$ cat config.mk
export PLATFORM = ihp-sg13g2
export DESIGN_NAME = muldiv_unit
export DESIGN_NICKNAME = d
export VERILOG_FILES = /design/src/rtl/muldiv_unit.sv
export SDC_FILE = /design/constraint.sdc
export NUM_CORES = 1
export LEC_CHECK = 0
export ABC_AREA = 1
export BUFFER_PORTS_ARGS = -buffer_cell sg13g2_buf_2
export CORE_ASPECT_RATIO = 2
export CORE_MARGIN = 20
export CORE_UTILIZATION = 39
export DETAILED_ROUTE_END_ITERATION = 8
export MAX_ROUTING_LAYER = Metal4
export PLACE_DENSITY = 0.68
export SLEW_MARGIN = 0
export SYNTH_ARGS = -nofsm -noshare
export SYNTH_HDL_FRONTEND = slang
export SYNTH_SLANG_ARGS = --single-unit
$ cat constraint.sdc
create_clock -name clk -period 5.2 [get_ports clk]
set_clock_uncertainty 0.2 [all_clocks]
set_input_delay 0.78 -clock clk [delete_from_list [all_inputs] [get_ports clk]]
set_output_delay 0.78 -clock clk [all_outputs]
set_load 0.1 [all_outputs]
$ cat src/rtl/muldiv_unit.sv
// Iterative multiply/divide unit owning the HI/LO registers.
// Implements MULT, MULTU, DIV and DIVU with a radix-2 shift-add multiplier
// and a restoring shift-subtract divider, one step per clock.
//
// Ports:
//   clk, reset        rising-edge clock, asynchronous active-high reset
//   start, op         request pulse (sampled in IDLE) and operation select
//                     (00 MULT, 01 MULTU, 10 DIV, 11 DIVU)
//   a, b              rs/rt operands (multiplicand/dividend, multiplier/divisor)
//   hi_we, lo_we      MTHI/MTLO write enables, honoured only in IDLE
//   wdata             MTHI/MTLO write data
//   busy              operation in flight
//   done              one-cycle pulse when an operation updates HI/LO
//   div_by_zero       set with done for a divide by zero, held until next start
//   hi, lo            architectural HI/LO registers
module muldiv_unit #(
    parameter int unsigned WIDTH = 32
) (
    input  logic             clk,
    input  logic             reset,
    input  logic             start,
    input  logic [1:0]       op,
    input  logic [WIDTH-1:0] a,
    input  logic [WIDTH-1:0] b,
    input  logic             hi_we,
    input  logic             lo_we,
    input  logic [WIDTH-1:0] wdata,
    output logic             busy,
    output logic             done,
    output logic             div_by_zero,
    output logic [WIDTH-1:0] hi,
    output logic [WIDTH-1:0] lo
);

    localparam int unsigned CW  = $clog2(WIDTH) + 1;
    localparam int unsigned AW  = 2 * WIDTH;

    localparam logic [1:0] S_IDLE = 2'd0;
    localparam logic [1:0] S_CALC = 2'd1;
    localparam logic [1:0] S_FIX  = 2'd2;

    logic [1:0]       state,       state_nxt;
    logic [CW-1:0]    counter,     counter_nxt;
    logic [1:0]       op_q,        op_nxt;
    logic             sign_a,      sign_a_nxt;
    logic             sign_b,      sign_b_nxt;
    logic [WIDTH-1:0] opnd,        opnd_nxt;     // multiplicand or divisor magnitude
    logic [WIDTH-1:0] a_raw,       a_raw_nxt;    // original dividend for divide-by-zero
    logic [AW-1:0]    acc,         acc_nxt;      // product, or {remainder, quotient}
    logic             busy_nxt;
    logic             done_nxt;
    logic             dbz_nxt;
    logic [WIDTH-1:0] hi_nxt;
    logic [WIDTH-1:0] lo_nxt;

    // Operand magnitudes at the accepting edge; unsigned ops pass raw values.
    logic             in_sign_a;
    logic             in_sign_b;
    logic [WIDTH-1:0] mag_a;
    logic [WIDTH-1:0] mag_b;

    assign in_sign_a = ~op[0] & a[WIDTH-1];
    assign in_sign_b = ~op[0] & b[WIDTH-1];
    assign mag_a     = in_sign_a ? WIDTH'(WIDTH'(0) - a) : a;
    assign mag_b     = in_sign_b ? WIDTH'(WIDTH'(0) - b) : b;

    // Multiply step: conditionally add multiplicand to the upper half, shift right.
    logic [WIDTH:0]   mul_sum;
    logic [AW-1:0]    mul_step;

    assign mul_sum  = {1'b0, acc[AW-1:WIDTH]} + (acc[0] ? {1'b0, opnd} : {(WIDTH+1){1'b0}});
    assign mul_step = {mul_sum, acc[WIDTH-1:1]};

    // Restoring divide step: shift next dividend bit into the remainder, trial subtract.
    logic [WIDTH:0]   div_sh;
    logic             div_ge;
    logic [WIDTH:0]   div_rem;
    logic [AW-1:0]    div_step;

    assign div_sh   = {acc[AW-1:WIDTH], acc[WIDTH-1]};
    assign div_ge   = div_sh >= {1'b0, opnd};
    assign div_rem  = div_ge ? (WIDTH+1)'(div_sh - {1'b0, opnd}) : div_sh;
    assign div_step = {div_rem[WIDTH-1:0], acc[WIDTH-2:0], div_ge};

    // Sign correction applied in FIX; sign flags are zero for unsigned ops.
    logic             res_neg;
    logic [AW-1:0]    prod_fix;
    logic [WIDTH-1:0] quo_fix;
    logic [WIDTH-1:0] rem_fix;
    logic             div_zero;

    assign res_neg  = sign_a ^ sign_b;
    assign prod_fix = res_neg ? AW'(AW'(0) - acc) : acc;
    assign quo_fix  = res_neg ? WIDTH'(WIDTH'(0) - acc[WIDTH-1:0]) : acc[WIDTH-1:0];
    assign rem_fix  = sign_a ? WIDTH'(WIDTH'(0) - acc[AW-1:WIDTH]) : acc[AW-1:WIDTH];
    assign div_zero = (opnd == '0);

    // Next-state and next-register values.
    always_comb begin
        state_nxt   = state;
        counter_nxt = counter;
        op_nxt      = op_q;
        sign_a_nxt  = sign_a;
        sign_b_nxt  = sign_b;
        opnd_nxt    = opnd;
        a_raw_nxt   = a_raw;
        acc_nxt     = acc;
        busy_nxt    = busy;
        done_nxt    = 1'b0;
        dbz_nxt     = div_by_zero;
        hi_nxt      = hi;
        lo_nxt      = lo;

        case (state)
            S_IDLE: begin
                if (hi_we) hi_nxt = wdata;
                if (lo_we) lo_nxt = wdata;
                if (start) begin
                    op_nxt      = op;
                    sign_a_nxt  = in_sign_a;
                    sign_b_nxt  = in_sign_b;
                    a_raw_nxt   = a;
                    opnd_nxt    = op[1] ? mag_b : mag_a;
                    acc_nxt     = op[1] ? {{WIDTH{1'b0}}, mag_a} : {{WIDTH{1'b0}}, mag_b};
                    counter_nxt = '0;
                    busy_nxt    = 1'b1;
                    dbz_nxt     = 1'b0;
                    state_nxt   = S_CALC;
                end
            end
            S_CALC: begin
                acc_nxt     = op_q[1] ? div_step : mul_step;
                counter_nxt = CW'(counter + 1'b1);
                if (counter == CW'(WIDTH - 1)) state_nxt = S_FIX;
            end
            S_FIX: begin
                if (!op_q[1]) begin
                    hi_nxt = prod_fix[AW-1:WIDTH];
                    lo_nxt = prod_fix[WIDTH-1:0];
                end else if (div_zero) begin
                    hi_nxt  = a_raw;
                    lo_nxt  = '1;
                    dbz_nxt = 1'b1;
                end else begin
                    hi_nxt = rem_fix;
                    lo_nxt = quo_fix;
                end
                done_nxt  = 1'b1;
                busy_nxt  = 1'b0;
                state_nxt = S_IDLE;
            end
            default: begin
                state_nxt = S_IDLE;
                busy_nxt  = 1'b0;
            end
        endcase
    end

    // State and register update; reset discards any in-flight operation.
    always_ff @(posedge clk or posedge reset) begin
        if (reset) begin
            state       <= S_IDLE;
            counter     <= '0;
            op_q        <= '0;
            sign_a      <= 1'b0;
            sign_b      <= 1'b0;
            opnd        <= '0;
            a_raw       <= '0;
            acc         <= '0;
            busy        <= 1'b0;
            done        <= 1'b0;
            div_by_zero <= 1'b0;
            hi          <= '0;
            lo          <= '0;
        end else begin
            state       <= state_nxt;
            counter     <= counter_nxt;
            op_q        <= op_nxt;
            sign_a      <= sign_a_nxt;
            sign_b      <= sign_b_nxt;
            opnd        <= opnd_nxt;
            a_raw       <= a_raw_nxt;
            acc         <= acc_nxt;
            busy        <= busy_nxt;
            done        <= done_nxt;
            div_by_zero <= dbz_nxt;
            hi          <= hi_nxt;
            lo          <= lo_nxt;
        end
    end

endmodule

* Word-level counts from Yosys, hierarchy flattened
Cells that the tools add are included.
** Word-level totals
- Register bits :: 207
- Input bits :: 103
- Output and inout port bits :: 67
- Word-level logic and storage cells :: 79
** Cells by class
- Add/sub/neg operators :: 8
- Magnitude comparators :: 1
- Equality and inequality tests :: 9
- Muxes and demuxes :: 32
- Bitwise operators :: 5
- Reductions and logical operators :: 11
** Operators by type and width (number)
- $mux 32 :: 14
- $mux 64 :: 3
- $pmux 32 s2 :: 2
- $pmux 64 s2 :: 1
- $sub 1x32->32 const A :: 4
- $sub 1x64->64 const A :: 1
- $add 32x32->33 :: 1
- $ge 33x32->1 :: 1
- $logic_not 32->1 :: 1
- $sub 32x32->32 :: 1
- $ne 2x2->1 const B :: 6
- $pmux 6 s2 :: 1
- $reduce_and 2->1 :: 6
- $add 6x1->6 const B :: 1
- $eq 6x5->1 const B :: 1
- $mux 6 :: 1
- $mux 1 :: 5
- $mux 2 :: 2
- $pmux 1 s2 :: 2
- $pmux 2 s2 :: 1
- $reduce_and 4->1 :: 1
- $reduce_bool 2->1 :: 2
- $and 1x1->1 :: 2
- $eq 2x1->1 const B :: 1
- other kinds (4) :: 5

* Longest topological paths before layout
Gate-level depths: netlist of the first run.
- Depth in word-level cells :: 6
- Depth in mapped cells :: 42
- Mapped depth without buffers :: 40

* Worst setup path after synthesis of the first run
OpenSTA, ideal clock, no wires.
- Path kind :: input-to-reg
- Start :: input b[0]
- End :: register acc[31]
- Library setup time :: 0.128 ns
- Arrival time :: 3.469 ns
- Data required time :: 4.872 ns
- Slack :: 1.403 ns
- Stages :: 30
- Path buffers :: 2
- Path through :: inv_1 nand3_1 or2_1 buf_2 nor3_1 nand2_1 or2_1 or2_1 buf_2 nor3_1 nor2b_1 nand2b_2 nor3_1 inv_1 nor3_1 nand3_1 nor3_1 inv_1 nor3_1 nand2b_1 nor2_1 nand2_1 nor2_1 nand3_1 or2_1 o21ai_1 nand2_1 inv_2 o21ai_1 a22oi_1
** On the way
- Longest elaborated chain between the ends :: 5
** Ends and longest elaborated chain
- from (decl) :: RTL line 24 : input logic [WIDTH-1:0] b,
- $sub 1x32->32 :: RTL line 65 : assign mag_b = in_sign_b ? WIDTH'(WIDTH'(0) - b) : b;
- $mux 32 :: RTL line 65
- $mux 32 :: RTL line 124 : acc_nxt = op[1] ? {{WIDTH{1'b0}}, mag_a} : {{WIDTH{1'b0}}, mag_b};
- $mux 64 :: RTL line 118 : if (start) begin
- $pmux 64 s2 :: RTL line 114 : case (state)
- to (signal assigned) :: RTL line 183 : acc <= acc_nxt;
- to (decl) :: RTL line 49 : logic [AW-1:0] acc, acc_nxt;
No other way between the ends. The select of a mux whose other input is x is not followed.
A chain may end at the register's enable or synchronous reset.

* Worst setup path after layout of the first run
- Start :: register acc[0]
- End :: register acc[62]
** On the way
- Longest elaborated chain between the ends :: 4
** Ends and longest elaborated chain
- $mux 32 :: RTL line 71 : assign mul_sum = {1'b0, acc[AW-1:WIDTH]} + (acc[0] ? {1'b0, opnd} : {(WIDTH+1){1'b0}});
- $add 32x32->33 :: RTL line 71
- $mux 64 :: RTL line 132 : acc_nxt = op_q[1] ? div_step : mul_step;
- $pmux 64 s2 :: RTL line 114
No other way between the ends.

==> reports/metrics.csv, run 1 <==
stage;metric;value;unit
outcome;outcome;finished clean;
worst_setup_path;element type at the critical path start;flop;
logic_synthesis;Avg Synthesized Cell Area;11.9;um^2
floorplan;total number of tap cells;0;
hold_path;worst min path class;flop to flop;
worst_setup_path;CP most frequent cell;sg13g2_nand2_1;
routing;initial DRC count;1920;
sta;accumulated negative setup slack;0;ps
logic_synthesis;main combinational cell family by area after synthesis;simple AND/OR/NAND/NOR gates;
clock_network;CTS Hold Buffers Added;0;
floorplan;y dimension of the die;434;um
layout;utilization after layout;43.4;%
clock_network;TritonCTS clock tree;built;
place;detailed placement HPWL;80.5;mm
worst_setup_path;crit path capture type;flop;
clock_network;cts bufs inserted;31;
sta;minimum clock period after layout;4410;ps
sta;max-slew violation total from the final report;0;
global_route;first-pass GRT wire length;137;mm
place;Post-DP Area;31800;um^2
clock_network;Bufs on Longest Clock Path;3;
logic_synthesis;sequential area share after synthesis;33.3;%
layout;share of final-layout standard cells stronger than drive strength 1;8.79;%
global_route;initial antenna violation count;0;
clock_network;worst skew pair latency;260;ps
worst_setup_path;worst endpoint required time;5150;ps
routing;number of DRC violations after detailed routing;0;
worst_setup_path;kind of cell with the highest combined delay on the critical path;simple AND/OR/NAND/NOR gates;
routing;final wirelength;96.1;mm
logic_synthesis;post-synthesis simple-gate area fraction;26.4;%
sta;pins over their fanout limit;0;
logic_synthesis;Netlist Area Pre-Place;30300;um^2
routing;count of antenna-violating nets left after detailed routing;0;
clock_network;Post-CTS Setup Inserts;0;
sta;headroom to the max-slew limit;78.3;%
layout;filler cell count;4947;
clock_network;Clock Pin Slew Worst Setup and Hold Paths;30;ps
floorplan;chip width;237;um
layout;diode insertion count for antenna repair;0;
global_route;vias in the first global route;17600;
sta;Final setup violation count;0;
clock_network;total of cells resized after clock tree synthesis;0;
global_route;All-Layer GR Usage;16.3;%
worst_setup_path;data arrival time of the critical path;4360;ps
sta;Fin Hold WS;92.7;ps
layout;area of combinational cells with multiple inputs;16900;um^2
floorplan;standard-cell rows;103;
power_and_ir_drop;P_leak;2830;nW
logic_synthesis;synthesized net count;2657;
global_route;leftover overflow at the end of global routing;0;
routing;Detailed Routing Iterations Pass 1;5;
logic_synthesis;multiplexer share of the synthesized area;0.360;%
sta;unrepaired setup endpoints after global routing;no;
power_and_ir_drop;maximum vdd drop;4.05;mV
clock_network;buffer cell driving the clock tree root;sg13g2_buf_16;
worst_setup_path;Worst Path Max Fanout;8;
clock_network;deepest level of the CTS H-tree;2;
routing;Metal4 wire length;16.3;mm
worst_setup_path;crit path buf inv count;2;
place;count of buffers from port buffering;169;
global_route;maximum number of pins on one net before global-route repair;9;
worst_setup_path;critical path class;flop to flop;
worst_setup_path;Worst path slowest cell;sg13g2_buf_1;
clock_network;CTS sink cnt;206;
logic_synthesis;share of the synthesized netlist area taken by xor and xnor gates;5.18;%
layout;layout-stage area growth over the synthesis result;9.84;%
job;max-cap violation count;0;
floorplan;count of pins on the block boundary;170;
routing;post-detailed-route via-to-cell ratio;7.08;
worst_setup_path;peak per-stage delay on the critical path;320;ps
sta;final worst path period share;84.8;%
logic_synthesis;Distinct cells, synth;37;
routing;Routed WL per cell;34.8;um
routing;wire length the detailed router placed on Metal2;44.1;mm
logic_synthesis;Mapped Cells;2554;
sta;count of endpoints failing hold in the final timing report;0;
floorplan;die footprint;103000;um^2
routing;Metal3 wire len;35.6;mm
logic_synthesis;synthesized flop and latch total;206;
logic_synthesis;complex-gate fraction of the synthesized area;23.7;%
routing;total via count in the routed design;19600;
layout;sequential cell area;10100;um^2
place;final weighted congestion in routability-driven placement;0.707;
power_and_ir_drop;power density normalized to cell area;332;nW/um^2
floorplan;area of the core;76600;um^2
sta;FMAX;0.227;GHz
logic_synthesis;yosys warns;1;
sta;Least-Margin Pin Slew;545;ps
floorplan;initial cell density of the core;39.5;%
layout;fin nets;2865;
layout;final design instance area without fill;33300;um^2
## sequential cells by signal (all words and copies together) (netlist names), 2 cells and up
signal / cells
lo: 32
state: 2
a_raw: 32
counter: 6
hi: 32
acc: 64
opnd: 32
## path summary, 6_finish.rpt
path | start | to | slack, ps | cells past startpoint
min in group asynchronous | reset | a_raw[13]$_DFFE_PP0P_ | 880 | 2
max in group asynchronous | reset | lo[15]$_DFFE_PP0P_ | 2960 | 6
worst max-delay path | acc[0]$_DFFE_PP0P_ | acc[62]$_DFFE_PP0P_ | 790 | 39
worst min-delay path | lo[2]$_DFFE_PP0P_ | lo[2]$_DFFE_PP0P_ | 90 | 2
worst min register to register | lo[2]$_DFFE_PP0P_ | lo[2]$_DFFE_PP0P_ | 90 | 2
worst max register to register | acc[0]$_DFFE_PP0P_ | acc[62]$_DFFE_PP0P_ | 790 | 39
## kinds of logic (layout without fill, tap and decap cells)
logic type | after synthesis | count (layout)
and+or+nand+nor | 964 | 964
AOI/OAI and AO/OA | 757 | 757
xor gates and xnor gates | 108 | 108
DFF | 206 | 206
muxes | 6 | 6
buffers and inverters | 513 | 722
## layer usage
layer   global-route usage, %  share of wire, %
Metal2                   30.4                46
Metal3                   15.0                37
Metal4                   3.97                17
Metal5                      -                 0
## stage by stage
stage	setup WS (ps)	total power, mW	std cells
floorplan	521	7.93	2554
global placement	695	9.35	2729
detailed placement	681	9.48	2729
CTS	876	10.9	2763
global route	335	11.7	2763
finish	788	11.0	2763
## area by class of cell
class	instances	share of cell area, %
multi-input combinational	1835	50.7
sequential	206	30.3
timing repair buffer	397	9.59
inverter	291	4.84
clock buffer	33	4.50
clock inverter	1	0.0218
## Yosys cell counts
cell | instances | area, um^2
sg13g2_inv_1 | 283 | 1540
sg13g2_and2_1 | 6 | 54.4
sg13g2_nand2b_1 | 62 | 562
sg13g2_nor2b_1 | 64 | 581
sg13g2_nor3_2 | 3 | 49.0
sg13g2_a21oi_1 | 313 | 2840
sg13g2_nor2b_2 | 1 | 12.7
sg13g2_a21o_1 | 14 | 178
sg13g2_a22oi_1 | 121 | 1310
sg13g2_or2_1 | 5 | 45.4
sg13g2_nand2_2 | 6 | 65.3
sg13g2_nand2_1 | 320 | 2320
sg13g2_and3_1 | 5 | 63.5
sg13g2_buf_1 | 205 | 1490
sg13g2_inv_2 | 7 | 50.8
sg13g2_nand3_1 | 149 | 1350
sg13g2_a21oi_2 | 4 | 58.1
sg13g2_buf_8 | 1 | 23.6
sg13g2_dfrbpq_1 | 206 | 10100
sg13g2_nor2_1 | 202 | 1470
sg13g2_buf_2 | 11 | 99.8
sg13g2_nor4_1 | 11 | 120
sg13g2_buf_16 | 1 | 45.4
sg13g2_a221oi_1 | 5 | 72.6
sg13g2_o21ai_1 | 299 | 2710
sg13g2_xor2_1 | 23 | 334
sg13g2_xnor2_1 | 85 | 1230
sg13g2_nand4_1 | 10 | 109
sg13g2_nor4_2 | 1 | 21.8
sg13g2_nand2b_2 | 2 | 29.0
sg13g2_inv_8 | 1 | 18.1
sg13g2_nand3b_1 | 17 | 216
sg13g2_nor2_2 | 13 | 142
sg13g2_a21o_2 | 1 | 14.5
sg13g2_buf_4 | 4 | 58.1
sg13g2_nor3_1 | 87 | 789
sg13g2_mux2_1 | 6 | 109
## worst min-delay path, cell delays in order (launching register included)
cell             delay, ps
sg13g2_dfrbpq_1        180
sg13g2_inv_1            30
sg13g2_a21oi_1          50
## report_power, final
| part | switching [mW] | internal (mW) |
|---|---|---|
| Clock | 0.512 | 0.924 |
| Sequential | 0.588 | 3.28 |
| Combinational | 3.94 | 1.79 |
## cell usage in the layout, fill, tap and decap left out
master           netlist  layout
sg13g2_a21oi_1       313     313
sg13g2_nand2_1       320     320
sg13g2_nor3_1         87      87
sg13g2_and3_1          5       5
sg13g2_inv_1         283     283
sg13g2_a221oi_1        5       5
sg13g2_a21o_2          1       1
sg13g2_dfrbpq_1      206     206
sg13g2_nor3_2          3       3
sg13g2_nand3b_1       17      17
sg13g2_mux2_1          6       6
sg13g2_o21ai_1       299     299
sg13g2_buf_1         205     227
sg13g2_nor2b_2         1       1
sg13g2_nor2_2         13      13
sg13g2_nand2b_2        2       2
sg13g2_a21oi_2         4       4
sg13g2_nand2_2         6       6
sg13g2_buf_2          11     170
sg13g2_xor2_1         23      23
sg13g2_inv_8           1       1
sg13g2_nand4_1        10      10
sg13g2_or2_1           5       5
sg13g2_and2_1          6       6
sg13g2_nor4_1         11      11
sg13g2_nand2b_1       62      62
sg13g2_buf_16          1      33
sg13g2_nor2_1        202     202
sg13g2_inv_2           7       8
sg13g2_nor2b_1        64      64
sg13g2_a21o_1         14      14
sg13g2_xnor2_1        85      85
sg13g2_a22oi_1       121     121
sg13g2_nand3_1       149     149
sg13g2_nor4_2          1       1
Note: power is estimated with default switching activity, not from simulation.
==> run 2, diff against run 1 <==
PLACE_DENSITY = 0.71   (was 0.68)
clock period = 3.6 ns   (was 5.2 ns; I/O delays follow)
==> run 2 against run 1 <==
Net effect: the flow now finishes with violations (negative setup slack); core utilization up 4.7 points; hold slack better by 4.0 ps; die area unchanged; non-clock buffer count up 329; sequential power up 44%; clock power up 44%; global-route usage up 0.54 points; routed wire length up 5.4%; critical path depth unchanged; setup slack worse by 990 ps; flip-flop and latch count unchanged; critical path type unchanged.
==> reports/metrics.csv, run 2 (same netlist as run 1, synthesis figures left out) <==
stage;metric;value;unit;change
place;detailed placement HPWL;82.4;mm;+2.3%
global_route;Metal2 GRT Util;31.1;%;+0.68 points
worst_setup_path;critical path launch point;acc[1]$_DFFE_PP0P_;;
layout;sequential cell area;10100;um^2;+0.11%
clock_network;deepest level of the CTS H-tree;2;;unchanged
power_and_ir_drop;switching pwr;7.81;mW;+55%
clock_network;cts bufs inserted;31;;unchanged
worst_setup_path;data arrival time of the critical path;3740;ps;-620 ps
outcome;outcome;finished, violations left;;
sta;FMAX;0.263;GHz;+16%
sta;max-slew violation total from the final report;0;;unchanged
routing;number of DRC violations after detailed routing;0;;unchanged
power_and_ir_drop;share of power burned in the clock network;12.0;%;-1.0 points
layout;final design instance area without fill;36900;um^2;+11%
clock_network;CTS Hold Buffers Added;0;;unchanged
clock_network;Clock Pin Slew Worst Setup and Hold Paths;30;ps;about the same
sta;Fin Hold WS;96.7;ps;+4.00 ps
floorplan;chip width;237;um;unchanged
global_route;maximum number of pins on one net before global-route repair;9;;unchanged
layout;area of combinational cells with multiple inputs;17500;um^2;+3.9%
sta;minimum clock period after layout;3810;ps;-606 ps
power_and_ir_drop;switching portion of total power;45.1;%;-0.59 points
global_route;initial antenna violation count;0;;unchanged
worst_setup_path;crit path capture type;flop;;
global_route;first-pass GRT wire length;142;mm;+3.8%
worst_setup_path;worst endpoint required time;3530;ps;-1620 ps
sta;Least-Margin Pin Slew;466;ps;-78.5 ps
floorplan;y dimension of the die;434;um;unchanged
floorplan;area of the core;76600;um^2;unchanged
power_and_ir_drop;design internal power;9.51;mW;+59%
floorplan;count of pins on the block boundary;170;;unchanged
sta;count of endpoints failing hold in the final timing report;0;;unchanged
power_and_ir_drop;power density normalized to cell area;470;nW/um^2;+42%
worst_setup_path;reg-to-reg critical path startpoint;acc[1]$_DFFE_PP0P_;;
sta;Final setup violation count;7;;+7
power_and_ir_drop;logic gate share of total power;56.0;%;+4.1 points
power_and_ir_drop;maximum vdd drop;8.64;mV;+110%
routing;count of antenna-violating nets left after detailed routing;0;;unchanged
layout;fin nets;3194;;+11%
layout;top register by number of flip-flops;acc;;
power_and_ir_drop;Seq pwr share;32.0;%;-3.0 points
worst_setup_path;critical path class;flop to flop;;
routing;total via count in the routed design;21200;;+8.2%
layout;diode insertion count for antenna repair;0;;unchanged
layout;most frequent cells in the layout;sg13g2_buf_1 (515), sg13g2_o21ai_1 (299), sg13g2_inv_1 (279);;
routing;final wirelength;101;mm;+5.4%
clock_network;buffer cell driving the clock tree root;sg13g2_buf_16;;
routing;Routed WL per cell;32.8;um;-5.8%
layout;utilization after layout;48.1;%;+4.7 points
power_and_ir_drop;P_leak;2670;nW;-5.8%
worst_setup_path;peak per-stage delay on the critical path;180;ps;-140 ps
hold_path;startpoint of the most critical hold path;lo[14]$_DFFE_PP0P_;;
global_route;global route hottest layer;Metal2;;
routing;Detailed Routing Iterations Pass 1;5;;unchanged
routing;initial DRC count;2133;;+11%
worst_setup_path;Worst Path Max Fanout;4;;-4
floorplan;initial cell density of the core;39.5;%;unchanged
layout;filler cell count;4702;;-5.0%
global_route;leftover overflow at the end of global routing;0;;unchanged
layout;layout-stage area growth over the synthesis result;21.7;%;
floorplan;total number of tap cells;0;;unchanged
global_route;vias in the first global route;18700;;+6.1%
floorplan;standard-cell rows;103;;unchanged
job;max-cap violation count;0;;unchanged
sta;headroom to the max-slew limit;81.4;%;+3.1 points
sta;unrepaired setup endpoints after global routing;yes;;
layout;share of final-layout standard cells stronger than drive strength 1;14.1;%;+5.3 points
floorplan;die footprint;103000;um^2;unchanged
layout;number of flip-flops under the largest register name;64;;unchanged
place;Post-DP Area;33200;um^2;+4.7%
worst_setup_path;element type at the critical path start;flop;;
sta;pins over their fanout limit;0;;unchanged
clock_network;TritonCTS clock tree;built;;
place;final weighted congestion in routability-driven placement;0.716;;+1.2%
clock_network;CTS sink cnt;206;;unchanged
sta;worst-case setup margin in the final layout;-206;ps;-994 ps
place;count of buffers from port buffering;169;;unchanged
hold_path;worst min path class;flop to flop;;
clock_network;worst skew pair latency;260;ps;about the same
global_route;Global Route Metal3 Usage;15.0;%;about the same
sta;final worst path period share;106;%;+21 points
global_route;All-Layer GR Usage;16.9;%;+0.54 points
power_and_ir_drop;total power of the final layout;17.3;mW;+57%
layout;most common cell after layout, fill and taps aside;sg13g2_buf_1;;
routing;post-detailed-route via-to-cell ratio;6.85;;-3.3%
worst_setup_path;Worst path slowest cell;sg13g2_dfrbpq_2;;
worst_setup_path;CP most frequent cell;sg13g2_nor2_2;;
clock_network;Bufs on Longest Clock Path;3;;unchanged
outcome;failing checks;negative setup slack;;
global_route;fraction of Metal4 tracks used by global routing;5.02;%;+1.1 points
==> run 2: through the flow <==
step	instances	setup WS [ps]	TNS, ps
final	3092	-206	-1160
after detailed placement	2913	-327	-8510
after floorplan	2554	43.2	0
after CTS	3023	-64.4	-121
after global placement	2913	-305	-5550
after global routing	3092	-513	-9300
==> run 2: per-layer routing <==
metal	wire length [um]	up-vias
Metal1	-	9733
Metal4	19400	0
Metal3	35900	1741
Metal2	45900	9693
Metal5	0	-
==> run 2: worst max-delay path: cells and delay by family (launching register included) <==
family	cells	cell delay (ps)
simple gates	23	2030
compound gates	7	700
buf+inv	9	560
flops	1	180
==> run 2: area by class of cell <==
cell class / count / share of cell area [%]
Inverter: 291 / 4.39
Sequential cell: 206 / 27.4
Clock inverter: 1 / 0.0197
Timing Repair Buffer: 726 / 16.6
Multi-Input combinational cell: 1835 / 47.5
Clock buffer: 33 / 4.06
==> run 2: final timing paths <==
check | to | slack (ps) | cells after the start
max | hi[25]$_DFFE_PP0P_ | -210 | 39
min | lo[14]$_DFFE_PP0P_ | 100 | 2
max reg2reg | hi[25]$_DFFE_PP0P_ | -210 | 39
min reg2reg | lo[14]$_DFFE_PP0P_ | 100 | 2
max in group asynchronous | lo[12]$_DFFE_PP0P_ | 1800 | 6
min in group asynchronous | acc[61]$_DFFE_PP0P_ | 350 | 2
==> run 2: repair_timing <==
item	CTS	global route
pin swaps	5	39
gates cloned	0	0
resized for setup	28	173
setup endpoints to repair	42	79
setup buffers	77	88
==> run 2: power groups by stage <==
stage | clock network (mW) | logic, mW | registers [mW]
2_1_floorplan | 0 | 5.34 | 6.10
3_3_place_gp | 0 | 8.34 | 5.52
3_5_place_dp | 0 | 8.56 | 5.55
4_1_cts | 2.06 | 8.67 | 5.53
5_1_grt | 2.14 | 10.5 | 5.63
6_report | 2.07 | 9.70 | 5.54
==> run 3, diff against run 2 <==
SETUP_SLACK_MARGIN = 0.5   (was default)
==> run 3 against run 2 <==
Net effect: the flow still finishes with violations (negative setup slack); sequential power grew 2%; non-clock buffer count rose by 516; critical path type unchanged; cell count increased by 17%; setup slack worse by 750 ps; largest power group unchanged; highest routed layer unchanged; global-route usage rose by 3.4 points; critical endpoint is now acc[39]$_DFFE_PP0P_.
==> reports/metrics.csv, run 3 (same netlist as run 1, synthesis figures left out) <==
stage;metric;value;unit;change
outcome;failing checks;negative setup slack;;
worst_setup_path;critical path class;flop to flop;;
floorplan;chip width;237;um;unchanged
routing;Detailed Routing Iterations Pass 1;8;;+3
sta;final worst path period share;127;%;+21 points
worst_setup_path;Worst path slowest cell;sg13g2_dfrbpq_2;;
sta;pins over their fanout limit;0;;unchanged
sta;headroom to the max-slew limit;79.2;%;-2.2 points
place;Post-DP Area;33400;um^2;+0.39%
global_route;vias in the first global route;21500;;+15%
sta;worst-case setup margin in the final layout;-956;ps;-750 ps
clock_network;cts bufs inserted;31;;unchanged
routing;count of antenna-violating nets left after detailed routing;0;;unchanged
routing;Metal3 wire len;46.0;mm;+28%
clock_network;worst skew pair latency;270;ps;about the same
global_route;All-Layer GR Usage;20.3;%;+3.4 points
power_and_ir_drop;maximum vdd drop;12.9;mV;+49%
routing;total via count in the routed design;25800;;+22%
worst_setup_path;element type at the critical path start;flop;;
worst_setup_path;RR Endpoint;acc[39]$_DFFE_PP0P_;;
sta;count of endpoints failing hold in the final timing report;0;;unchanged
worst_setup_path;crit path capture type;flop;;
floorplan;area of the core;76600;um^2;unchanged
layout;share of final-layout standard cells stronger than drive strength 1;18.9;%;+4.8 points
job;max-cap violation count;0;;unchanged
layout;top register by number of flip-flops;acc;;
sta;Final setup violation count;62;;+55
sta;accumulated negative setup slack;-24380;ps;-23,220 ps
routing;final wirelength;130;mm;+28%
routing;Metal4 wire length;31.6;mm;+63%
clock_network;Clock Pin Slew Worst Setup and Hold Paths;30;ps;about the same
layout;filler cell count;4212;;-10%
global_route;initial antenna violation count;0;;unchanged
layout;most frequent cells in the layout;sg13g2_buf_1 (862), sg13g2_buf_2 (322), sg13g2_o21ai_1 (299);;
worst_setup_path;peak per-stage delay on the critical path;200;ps;+20 ps
worst_setup_path;R2R cell count;46;;+18%
floorplan;die footprint;103000;um^2;unchanged
outcome;outcome;finished, violations left;;
layout;diode insertion count for antenna repair;0;;unchanged
place;placed cell count;2921;;+0.27%
clock_network;buffer cell driving the clock tree root;sg13g2_buf_16;;
layout;most common cell after layout, fill and taps aside;sg13g2_buf_1;;
floorplan;standard-cell rows;103;;unchanged
floorplan;y dimension of the die;434;um;unchanged
sta;minimum clock period after layout;4560;ps;+750 ps
routing;wire length the detailed router placed on Metal2;52.3;mm;+14%
worst_setup_path;Reg2Reg Setup Slack;-960;ps;-750 ps
worst_setup_path;CP most frequent cell;sg13g2_buf_1;;
layout;layout-stage area growth over the synthesis result;37.9;%;
sta;unrepaired setup endpoints after global routing;yes;;
worst_setup_path;Worst Path Max Fanout;2;;-2
global_route;first-pass GRT wire length;170;mm;+20%
sta;max-slew violation total from the final report;0;;unchanged
clock_network;deepest level of the CTS H-tree;2;;unchanged
worst_setup_path;reg-to-reg critical path startpoint;opnd[2]$_DFFE_PP0P_;;
floorplan;initial cell density of the core;39.5;%;unchanged
power_and_ir_drop;total power of the final layout;20.9;mW;+21%
clock_network;CTS sink cnt;206;;unchanged
global_route;leftover overflow at the end of global routing;0;;unchanged
hold_path;startpoint of the most critical hold path;hi[1]$_DFFE_PP0P_;;
hold_path;worst min path class;flop to flop;;
floorplan;count of pins on the block boundary;170;;unchanged
place;count of buffers from port buffering;169;;unchanged
layout;number of flip-flops under the largest register name;64;;unchanged
global_route;maximum number of pins on one net before global-route repair;9;;unchanged
sta;Least-Margin Pin Slew;522;ps;+55.5 ps
routing;number of DRC violations after detailed routing;0;;unchanged
hold_path;destination of the worst hold path;hi[1]$_DFFE_PP0P_;;
place;final weighted congestion in routability-driven placement;0.774;;+8.1%
layout;final design instance area without fill;41800;um^2;+13%
hold_path;Hold Path Stages;2;;unchanged
place;detailed placement HPWL;82.9;mm;+0.59%
floorplan;total number of tap cells;0;;unchanged
worst_setup_path;data arrival time of the critical path;4480;ps;+740 ps
worst_setup_path;worst endpoint required time;3530;ps;about the same
layout;fin nets;3710;;+16%
clock_network;Bufs on Longest Clock Path;3;;unchanged
routing;Routed WL per cell;36.0;um;+9.9%
clock_network;TritonCTS clock tree;built;;
routing;post-detailed-route via-to-cell ratio;7.15;;+4.5%
power_and_ir_drop;P_leak;2470;nW;-7.3%
routing;initial DRC count;3641;;+71%
layout;number of non-filler instances in the completed layout;3608;;+17%
power_and_ir_drop;power density normalized to cell area;500;nW/um^2;+6.6%
sta;FMAX;0.219;GHz;-16%
==> run 3: cell count changes in the layout (fill, tap and decap cells not counted), sizes merged <==
| cell | delta |
|---|---|
| buf | +516 |
==> run 3: power by group <==
| group | total, mW | switching [mW] | internal (mW) |
|---|---|---|---|
| Combinational | 13.2 | 8.24 | 4.95 |
| Sequential | 5.63 | 0.890 | 4.74 |
| Clock | 2.10 | 0.759 | 1.33 |
==> run 3: critical path, delay by kind of cell (launching register included) <==
family          cells  cell delay [ps]
compound gates      2              160
buf+inv            33             2730
flops               1              200
simple gates       10             1000
xor+xnor            1              140
==> run 3: layout make-up <==
type,instances,area [um^2],share of cell area [%]
clock inverters,1,7.26,0.0174
repair buffers,1242,10700,25.6
clock buffers,33,1500,3.58
flip-flops and latches,206,10100,24.2
multi-input cells,1835,17800,42.6
inverters,291,1710,4.10
==> run 3: through the flow <==
step                      setup slack (ps)  util [%]  hold WS, ps
after global placement               -16.9      43.6         76.9
after detailed placement              -117      43.6         80.5
final                                 -956      54.5         89.1
after CTS                             81.8      51.7         88.0
after floorplan                        161         -         71.0
after global routing                  -934      54.5          105
==> run 3: worst max path at each step <==
stage               cells after the start  slack [ps]                   to                 from
finish                                 46        -960  acc[39]$_DFFE_PP0P_  opnd[2]$_DFFE_PP0P_
global route                           48        -930  acc[39]$_DFFE_PP0P_  opnd[2]$_DFFE_PP0P_
CTS                                    38          80   hi[29]$_DFFE_PP0P_   acc[0]$_DFFE_PP0P_
detailed placement                     31        -120  acc[31]$_DFFE_PP0P_                 a[2]
global placement                       31         -20  acc[31]$_DFFE_PP0P_                 a[2]
floorplan                              38         160   hi[29]$_DFFE_PP0P_   acc[0]$_DFFE_PP0P_
==> run 3: routing by layer <==
metal	up-vias	track usage (%)	part of all wire (%)
Metal4	0	7.10	24
Metal5	-	-	0
Metal1	10800	-	-
Metal2	11600	36.1	40
Metal3	3460	18.1	35
==> run 3: timing repair <==
item / in CTS / in global routing
hold buffers: 0 / 0
setup endpoints to repair: 69 / 89
hold endpoints to repair: 0 / 0
setup buffers: 539 / 114
gates resized for setup: 143 / 320
pin swaps: 25 / 116
